<file path="src/rtl/quire_pkg.sv">
// -----------------------------------------------------------------------------
// quire_pkg
// Shared sizing helpers and types for the posit quire datapath.
//   nqmin(n, es)      : minimum exact quire width for posit<n,es>
//   nq(n, es, log)    : quire width including carry guard bits
//   bpp(n, es)        : binary point position inside the quire
//   quire_flags_t     : per-datum side-band flags carried down the pipeline
// No ports (package).
// -----------------------------------------------------------------------------
package quire_pkg;

   // Side-band flags that travel with an aligned datum.
   typedef struct packed {
      logic sow;
      logic eow;
      logic sign;
      logic nar;
   } quire_flags_t;

   localparam quire_flags_t QUIRE_FLAGS_CLEAR = '{sow: 1'b0, eow: 1'b0, sign: 1'b0, nar: 1'b0};

   // posit16_1 operand accumulation
   localparam int POSIT16_1_WIDTH          = 16;
   localparam int POSIT16_1_ES             = 1;
   localparam int POSIT16_1_FRACTION_WIDTH = 12;
   localparam int POSIT16_1_SCALE_WIDTH    = 6;

   // posit16_1 product accumulation (double-width fraction, wider scale)
   localparam int POSIT16_1_PROD_FRACTION_WIDTH = 26;
   localparam int POSIT16_1_PROD_SCALE_WIDTH    = 7;

   function automatic int nqmin(input int n, input int es);
      return (32'sd1 <<< (es + 32'sd2)) * (n - 32'sd2) + 32'sd1;
   endfunction

   function automatic int nq(input int n, input int es, input int log_nb_accum);
      return nqmin(n, es) + log_nb_accum;
   endfunction

   function automatic int bpp(input int n, input int es);
      return (nqmin(n, es) - 32'sd1) / 32'sd2;
   endfunction

endpackage

</file>
<file path="src/rtl/quire_align.sv">
// -----------------------------------------------------------------------------
// quire_align
// Combinational alignment shifter: places the hidden-bit mantissa of a decoded
// posit at its fixed-point position inside an NQ-bit quire word.
// Ports:
//   fraction [FRACTION_WIDTH] in  : fraction bits, hidden bit excluded
//   scale    [SCALE_WIDTH]    in  : two's-complement scale
//   zero                      in  : datum is zero, forces aligned = 0
//   nar                       in  : datum is NaR, forces aligned = 0
//   aligned  [NQ]             out : unsigned magnitude aligned to the quire
// -----------------------------------------------------------------------------
module quire_align
   import quire_pkg::*;
#(
   parameter int FRACTION_WIDTH = 12,
   parameter int SCALE_WIDTH    = 6,
   parameter int NQ             = 128,
   parameter int LSB_OFF        = 44
) (
   input  logic [FRACTION_WIDTH-1:0] fraction,
   input  logic [SCALE_WIDTH-1:0]    scale,
   input  logic                      zero,
   input  logic                      nar,
   output logic [NQ-1:0]             aligned
);

   logic signed [31:0] k_s;
   logic        [31:0] shamt_s;
   logic      [NQ-1:0] mant_s;

   // Mantissa with the hidden one restored, zero-extended to quire width.
   assign mant_s = {{(NQ - FRACTION_WIDTH - 1){1'b0}}, 1'b1, fraction};

   // k is the quire bit position of the mantissa LSB.
   assign k_s = 32'(signed'(scale)) + 32'(LSB_OFF);

   // Shift distance magnitude; direction is taken from the sign of k.
   always_comb begin
      shamt_s = 32'd0;
      if (k_s[31]) begin
         shamt_s = -k_s;
      end else begin
         shamt_s = k_s;
      end
   end

   // Right shifts drop the bits below the quire LSB; left shifts past NQ wrap off the top.
   always_comb begin
      aligned = {NQ{1'b0}};
      if (zero | nar) begin
         aligned = {NQ{1'b0}};
      end else if (k_s[31]) begin
         aligned = mant_s >> shamt_s;
      end else begin
         aligned = mant_s << shamt_s;
      end
   end

endmodule

</file>
<file path="src/rtl/quire_window_accum.sv">
// -----------------------------------------------------------------------------
// quire_window_accum
// Exact windowed accumulator for decoded posits. Data framed by sow/eow are
// aligned into an NQ-bit fixed-point quire and summed; one result per window.
// Ports:
//   clk, rst         in  : clock, asynchronous active-high reset
//   rts_i / rtr_o    in/out : upstream handshake (rtr_o registered)
//   sow_i, eow_i     in  : window framing
//   fraction, scale  in  : decoded magnitude
//   sign_i, zero_i, NaR_i in : datum attributes
//   rtr_i / rts_o    in/out : downstream handshake
//   data_o [NQ]      out : two's-complement quire, binary point at bit BPP
//   NaR_o            out : window contained a NaR
// Pipeline: input mux (skid latch first) -> align register -> accumulate
// register (window result captured here) -> output register.
// -----------------------------------------------------------------------------
module quire_window_accum
   import quire_pkg::*;
#(
   parameter int POSIT_WIDTH    = 16,
   parameter int ES             = 1,
   parameter int FRACTION_WIDTH = 12,
   parameter int SCALE_WIDTH    = 6,
   parameter int LOG_NB_ACCUM   = POSIT_WIDTH - 1
) (
   input  logic                                       clk,
   input  logic                                       rst,
   input  logic                                       rts_i,
   output logic                                       rtr_o,
   input  logic                                       sow_i,
   input  logic                                       eow_i,
   input  logic [FRACTION_WIDTH-1:0]                  fraction,
   input  logic [SCALE_WIDTH-1:0]                     scale,
   input  logic                                       sign_i,
   input  logic                                       zero_i,
   input  logic                                       NaR_i,
   input  logic                                       rtr_i,
   output logic                                       rts_o,
   output logic [nq(POSIT_WIDTH, ES, LOG_NB_ACCUM)-1:0] data_o,
   output logic                                       NaR_o
);

   localparam int NQ      = nq(POSIT_WIDTH, ES, LOG_NB_ACCUM);
   localparam int BPP     = bpp(POSIT_WIDTH, ES);
   localparam int LSB_OFF = BPP - FRACTION_WIDTH;

   // Handshake
   logic process_en_s;
   logic xfer_s;

   // Skid latch
   logic                      skid_valid_r;
   logic [FRACTION_WIDTH-1:0] skid_frac_r;
   logic [SCALE_WIDTH-1:0]    skid_scale_r;
   logic                      skid_zero_r;
   quire_flags_t              skid_flags_r;

   // Stage-1 input selection
   logic                      in_valid_s;
   logic [FRACTION_WIDTH-1:0] in_frac_s;
   logic [SCALE_WIDTH-1:0]    in_scale_s;
   logic                      in_zero_s;
   quire_flags_t              in_flags_s;
   logic [NQ-1:0]             aligned_s;

   // Stage 1 (aligned datum)
   logic                      s1_valid_r;
   logic [NQ-1:0]             s1_aligned_r;
   quire_flags_t              s1_flags_r;

   // Stage 2 (running window state and captured window result)
   logic [NQ-1:0]             acc_r;
   logic                      nar_r;
   logic [NQ-1:0]             base_s;
   logic                      base_nar_s;
   logic [NQ-1:0]             sum_s;
   logic                      sum_nar_s;
   logic                      s2_valid_r;
   logic [NQ-1:0]             s2_data_r;
   logic                      s2_nar_r;

   // The whole pipeline advances unless a result is waiting on a stalled consumer.
   assign process_en_s = rtr_i | ~rts_o;
   assign xfer_s       = rts_i & rtr_o;

   // Upstream ready follows the enable one cycle late, so one extra datum may land in the skid latch.
   always_ff @(posedge clk or posedge rst) begin
      if (rst) begin
         rtr_o <= 1'b0;
      end else begin
         rtr_o <= process_en_s;
      end
   end

   // Skid latch: catches the datum transferred on the first stalled edge, drained on the next enabled edge.
   always_ff @(posedge clk or posedge rst) begin
      if (rst) begin
         skid_valid_r <= 1'b0;
         skid_frac_r  <= {FRACTION_WIDTH{1'b0}};
         skid_scale_r <= {SCALE_WIDTH{1'b0}};
         skid_zero_r  <= 1'b0;
         skid_flags_r <= QUIRE_FLAGS_CLEAR;
      end else if (process_en_s) begin
         skid_valid_r <= 1'b0;
      end else if (xfer_s) begin
         skid_valid_r      <= 1'b1;
         skid_frac_r       <= fraction;
         skid_scale_r      <= scale;
         skid_zero_r       <= zero_i;
         skid_flags_r.sow  <= sow_i;
         skid_flags_r.eow  <= eow_i;
         skid_flags_r.sign <= sign_i;
         skid_flags_r.nar  <= NaR_i;
      end else begin
         skid_valid_r <= skid_valid_r;
      end
   end

   // Latched datum wins; rtr_o is low whenever the latch is draining, so no live input is lost.
   always_comb begin
      in_valid_s      = 1'b0;
      in_frac_s       = fraction;
      in_scale_s      = scale;
      in_zero_s       = zero_i;
      in_flags_s      = QUIRE_FLAGS_CLEAR;
      if (skid_valid_r) begin
         in_valid_s = 1'b1;
         in_frac_s  = skid_frac_r;
         in_scale_s = skid_scale_r;
         in_zero_s  = skid_zero_r;
         in_flags_s = skid_flags_r;
      end else begin
         in_valid_s      = xfer_s;
         in_flags_s.sow  = sow_i;
         in_flags_s.eow  = eow_i;
         in_flags_s.sign = sign_i;
         in_flags_s.nar  = NaR_i;
      end
   end

   quire_align #(
      .FRACTION_WIDTH (FRACTION_WIDTH),
      .SCALE_WIDTH    (SCALE_WIDTH),
      .NQ             (NQ),
      .LSB_OFF        (LSB_OFF)
   ) u_align (
      .fraction (in_frac_s),
      .scale    (in_scale_s),
      .zero     (in_zero_s),
      .nar      (in_flags_s.nar),
      .aligned  (aligned_s)
   );

   // Stage 1: register the aligned magnitude with its flags.
   always_ff @(posedge clk or posedge rst) begin
      if (rst) begin
         s1_valid_r   <= 1'b0;
         s1_aligned_r <= {NQ{1'b0}};
         s1_flags_r   <= QUIRE_FLAGS_CLEAR;
      end else if (process_en_s) begin
         s1_valid_r   <= in_valid_s;
         s1_aligned_r <= aligned_s;
         s1_flags_r   <= in_flags_s;
      end else begin
         s1_valid_r   <= s1_valid_r;
      end
   end

   // Window sum: sow restarts from zero, otherwise continue the running sum (wraps at NQ bits).
   always_comb begin
      base_s     = acc_r;
      base_nar_s = nar_r;
      sum_s      = {NQ{1'b0}};
      if (s1_flags_r.sow) begin
         base_s     = {NQ{1'b0}};
         base_nar_s = 1'b0;
      end else begin
         base_s     = acc_r;
         base_nar_s = nar_r;
      end
      if (s1_flags_r.sign) begin
         sum_s = base_s - s1_aligned_r;
      end else begin
         sum_s = base_s + s1_aligned_r;
      end
      sum_nar_s = base_nar_s | s1_flags_r.nar;
   end

   // Stage 2: update the accumulator; on eow capture the result and clear for the next window.
   always_ff @(posedge clk or posedge rst) begin
      if (rst) begin
         acc_r      <= {NQ{1'b0}};
         nar_r      <= 1'b0;
         s2_valid_r <= 1'b0;
         s2_data_r  <= {NQ{1'b0}};
         s2_nar_r   <= 1'b0;
      end else if (process_en_s) begin
         if (s1_valid_r && s1_flags_r.eow) begin
            acc_r      <= {NQ{1'b0}};
            nar_r      <= 1'b0;
            s2_valid_r <= 1'b1;
            s2_data_r  <= sum_s;
            s2_nar_r   <= sum_nar_s;
         end else if (s1_valid_r) begin
            acc_r      <= sum_s;
            nar_r      <= sum_nar_s;
            s2_valid_r <= 1'b0;
         end else begin
            s2_valid_r <= 1'b0;
         end
      end else begin
         s2_valid_r <= s2_valid_r;
      end
   end

   // Output register: a pending result is consumed (or none arrives) whenever the pipeline advances.
   always_ff @(posedge clk or posedge rst) begin
      if (rst) begin
         rts_o  <= 1'b0;
         data_o <= {NQ{1'b0}};
         NaR_o  <= 1'b0;
      end else if (process_en_s) begin
         rts_o <= s2_valid_r;
         if (s2_valid_r) begin
            data_o <= s2_data_r;
            NaR_o  <= s2_nar_r;
         end else begin
            data_o <= data_o;
         end
      end else begin
         rts_o <= rts_o;
      end
   end

endmodule

</file>
<file path="config.mk">
export PLATFORM = asap7
export DESIGN_NAME = quire_window_accum
export DESIGN_NICKNAME = d
export VERILOG_FILES = /design/src/rtl/quire_pkg.sv /design/src/rtl/quire_align.sv /design/src/rtl/quire_window_accum.sv
export SDC_FILE = /design/constraint.sdc
export NUM_CORES = 2
export LEC_CHECK = 0
export ABC_AREA = 1
export BUFFER_PORTS_ARGS = -buffer_cell BUFx2_ASAP7_75t_R
export CORE_ASPECT_RATIO = 1.4
export CORE_MARGIN = 2.5
export CORE_UTILIZATION = 57
export CORNER = BC
export DETAILED_ROUTE_END_ITERATION = 16
export PLACE_DENSITY = 0.82
export REMOVE_ABC_BUFFERS = 1
export SYNTH_ARGS = -nofsm -noshare
export SYNTH_HDL_FRONTEND = slang
export SYNTH_SLANG_ARGS = --single-unit
</file>
<file path="constraint.sdc">
# times in ps, capacitances in fF
create_clock -name clk -period 1130 [get_ports clk]
set_clock_uncertainty 15 [all_clocks]
set_input_delay 169.5 -clock clk [delete_from_list [all_inputs] [get_ports clk]]
set_output_delay 169.5 -clock clk [all_outputs]
set_load 3 [all_outputs]
</file>
==> metrics <==
most instantiated cells after synthesis=895 x NOR2x1_ASAP7_75t_R, 855 x INVx1_ASAP7_75t_R, 811 x NAND2x1_ASAP7_75t_R, 523 x OAI21x1_ASAP7_75t_R, 495 x DFFASRHQNx1_ASAP7_75t_R; number of rows in the core area=148; Critical Path Sink Type=register; setup repair after global routing missed its margin=no; router iterations before antenna repair=5; mean number of vias per cell=between 7 and 8; number of storage elements in the synthesis netlist=495; Final GP Congestion=0.709; fin nets=6,098; min cycle time layout=699 ps; growth of design area from synthesis to finish=6.57%; number of gates resized after CTS=0; vias in the first global route=44,300; slew at the pin with the worst max-slew slack=244 ps; worst endpoint required time=1174 ps; crit share post-route=between 60% and 70%; outcome=finished clean; total length of routed M4 wires=1960 µm; Post-Synthesis Mean Instance Area=0.119 µm²; max frequency=1.43 GHz; most common cell in the synthesized netlist=NOR2x1_ASAP7_75t_R; most area-consuming cells after synthesis=DFFASRHQNx1_ASAP7_75t_R 28%, NOR2x1_ASAP7_75t_R 12%, NAND2x1_ASAP7_75t_R 11%, OAI21x1_ASAP7_75t_R 9.2%, AOI21x1_ASAP7_75t_R 8.3%; number of H-tree levels=1; warnings from Yosys=1; DR iter-0 viols=898; final design utilization=61.4%; CTS tree=built; initial standard-cell utilization of the core=57.6%; M3 layer wire length in the routed design=9510 µm; max-slew violations=0; Final setup violation count=0; drc violations=0; die height=between 40 and 50 µm; clk sinks=495; area of the mapped netlist=660 µm²; FFs w/ async S/R, synth=100%; routed length on M2=4770 µm; launching element type of the critical path=register; area share of the largest cell type after synthesis=28.4%; number of routed nets with antenna violations=0; dominant register cell in the synthesized netlist=DFFASRHQNx1_ASAP7_75t_R; standard cell core area=roughly 1100 µm²; clock root cell=BUFx8_ASAP7_75t_R; ratio of cells with drive above 1 in the final layout=15.2%; max-cap viol count=0; maximum fanout count along the critical path=48; width of the chip=33.8 µm; Routed wire per std cell=2.74 µm; launching element of the worst setup path=s1_flags_r[3]$_DFFE_PP0P_; slew margin rel.=23.7%; Routed WL=~18,000 µm; hold bufs inserted after CTS=0; number of failing hold endpoints at the final stage=0; Min-Delay Startpoint=s2_data_r[73]$_DFFE_PP0P_; dpl hpwl=14,900 µm; clock input transition at the sequential cells of the worst setup and hold paths=19 ps; maximum number of pins on one net before global-route repair=83; number of standard cells in the layout, taps in and fillers out=6,460; number of cells in the design after placement=approximately 6,400; share of synthesized area occupied by flip-flops and latches=28.4%; clock latency on the worst-skew pair=83 ps; cts bufs inserted=25; maximum buffer depth of the clock tree=3; first-pass GRT wire length=around 26,000 µm; worst setup path class=reg2reg; grt total ovfl=0; count of buffers inserted at the top-level ports=roughly 160; I/O pin count=158; antenna diode count=0; unique cell type count in the Yosys netlist=41; Setup Fix Bufs, Post-CTS=0; total die area=~1500 µm²; startpoint of the worst register-to-register path=s1_flags_r[3]$_DFFE_PP0P_; Arrival @ worst endpoint=743 ps; largest area contributor in the synthesized netlist=DFFASRHQNx1_ASAP7_75t_R; top routing layer in use=M7; count of mapped cells out of synthesis=5,558; smallest hold slack=24.6 ps; Tightest Hold Check Type=reg2reg; overall fraction of global-route tracks in use=13.6%; total via count in the routed design=between 40,000 and 50,000
[cells by family (layout without fill, tap and decap cells)]
| kind of cell | after synthesis | in the layout | synth area share [%] |
|---|---|---|---|
| AND/OR/NAND/NOR | 2116 | 2116 | 30.2 |
| AO/OA/AOI/OAI | 1608 | 1608 | 27.2 |
| buffers and inverters | 1104 | 1141 | 8.45 |
| flip-flops | 495 | 495 | 28.4 |
| XOR/XNOR | 230 | 230 | 5.60 |
| adder cells (fa/ha/maj) | 4 | 4 | 0.0795 |
| other | 1 | 495 | 0.00663 |
[metal layers]
metal	vias to the layer above	global-route usage, %
M4	548	2.46
M7	-	0.0903
M5	18	6.79
M2	26800	25.3
M3	3576	31.0
M1	18100	-
M6	8	0.00399
[layout by cell type, fill, tap and decap left out, types with 12 or more instances in the layout]
| cell | n |
|---|---|
| BUFx2_ASAP7_75t_R | 159 |
| INVx1_ASAP7_75t_R | 850 |
| AND2x4_ASAP7_75t_R | 12 |
| AND2x2_ASAP7_75t_R | 148 |
| AO32x1_ASAP7_75t_R | 54 |
| NAND2x2_ASAP7_75t_R | 47 |
| AOI21x1_ASAP7_75t_R | 468 |
| NAND3x1_ASAP7_75t_R | 81 |
| AO21x1_ASAP7_75t_R | 312 |
| OAI22x1_ASAP7_75t_R | 64 |
| TIEHIx1_ASAP7_75t_R | 495 |
| OAI21x1_ASAP7_75t_R | 523 |
| XNOR2x2_ASAP7_75t_R | 16 |
| INVx2_ASAP7_75t_R | 54 |
| AND3x1_ASAP7_75t_R | 34 |
| NAND2x1_ASAP7_75t_R | 811 |
| NOR2x1_ASAP7_75t_R | 893 |
| AO22x1_ASAP7_75t_R | 20 |
| NOR3x1_ASAP7_75t_R | 21 |
| AO221x1_ASAP7_75t_R | 23 |
| BUFx16f_ASAP7_75t_R | 23 |
| DFFASRHQNx1_ASAP7_75t_R | 495 |
| NOR2x2_ASAP7_75t_R | 51 |
| OA21x2_ASAP7_75t_R | 134 |
| BUFx3_ASAP7_75t_R | 22 |
| XOR2x2_ASAP7_75t_R | 208 |
[flip-flops by register name, summed over array words and instances, names as in the netlist]
signal        cells
rts_o             1
data_o          128
s2_nar_r          1
s2_data_r       128
s1_flags_r        4
skid_valid_r      1
skid_flags_r      4
s1_valid_r        1
skid_frac_r      12
acc_r           128
rtr_o             1
nar_r             1
skid_scale_r      6
s2_valid_r        1
s1_aligned_r     76
NaR_o             1
skid_zero_r       1
[final timing paths]
path | slack [ps] | to | depth (start not counted)
setup / recovery | 431 | acc_r[83]$_DFFE_PP0P_ | 16
hold / removal | 25 | s2_data_r[73]$_DFFE_PP0P_ | 1
setup reg to reg | 431 | acc_r[83]$_DFFE_PP0P_ | 16
hold reg to reg | 25 | s2_data_r[73]$_DFFE_PP0P_ | 1
max in group asynchronous | 750 | skid_frac_r[2]$_DFFE_PP0P_ | 4
min in group asynchronous | 90 | data_o[93]$_DFFE_PP0P_ | 2
[worst max-delay path, cell delays in order (launching register included)]
cell and delay [ps]:
DFFASRHQNx1_ASAP7_75t_R 82, INVx3_ASAP7_75t_R 75, BUFx6f_ASAP7_75t_R 37, BUFx16f_ASAP7_75t_R 28, NOR2x1_ASAP7_75t_R 57, INVx1_ASAP7_75t_R 35, AOI21x1_ASAP7_75t_R 20, NOR2x1_ASAP7_75t_R 20
NOR2x2_ASAP7_75t_R 18, NAND2x1_ASAP7_75t_R 27, NOR2x1_ASAP7_75t_R 24, NAND2x1_ASAP7_75t_R 30, NOR2x1_ASAP7_75t_R 21, NOR2x1_ASAP7_75t_R 13, OAI21x1_ASAP7_75t_R 18, XOR2x2_ASAP7_75t_R 32
OAI22x1_ASAP7_75t_R 10
[per-stage QoR]
step	setup WS, ps	cell area, µm²	TNS [ps]
floorplan	-7.14	666	-3532
global placement	496	692	0
detailed placement	498	692	0
CTS	502	703	0
global route	441	703	0
finish	431	703	0
[cell type report]
type | instances | area (µm²)
Inverter | 911 | 40.8
Tie cell | 495 | 21.7
Tap cell | 371 | 10.8
Timing Repair Buffer | 185 | 14.4
Multi-Input combinational cell | 3958 | 417
Fill cell | 6103 | 443
Clock buffer | 30 | 8.37
Sequential cell | 495 | 188
Clock inverter | 15 | 2.90
Power is not shown: default switching activity piles up to over one toggle a cycle in this logic, so the estimate is an artifact.
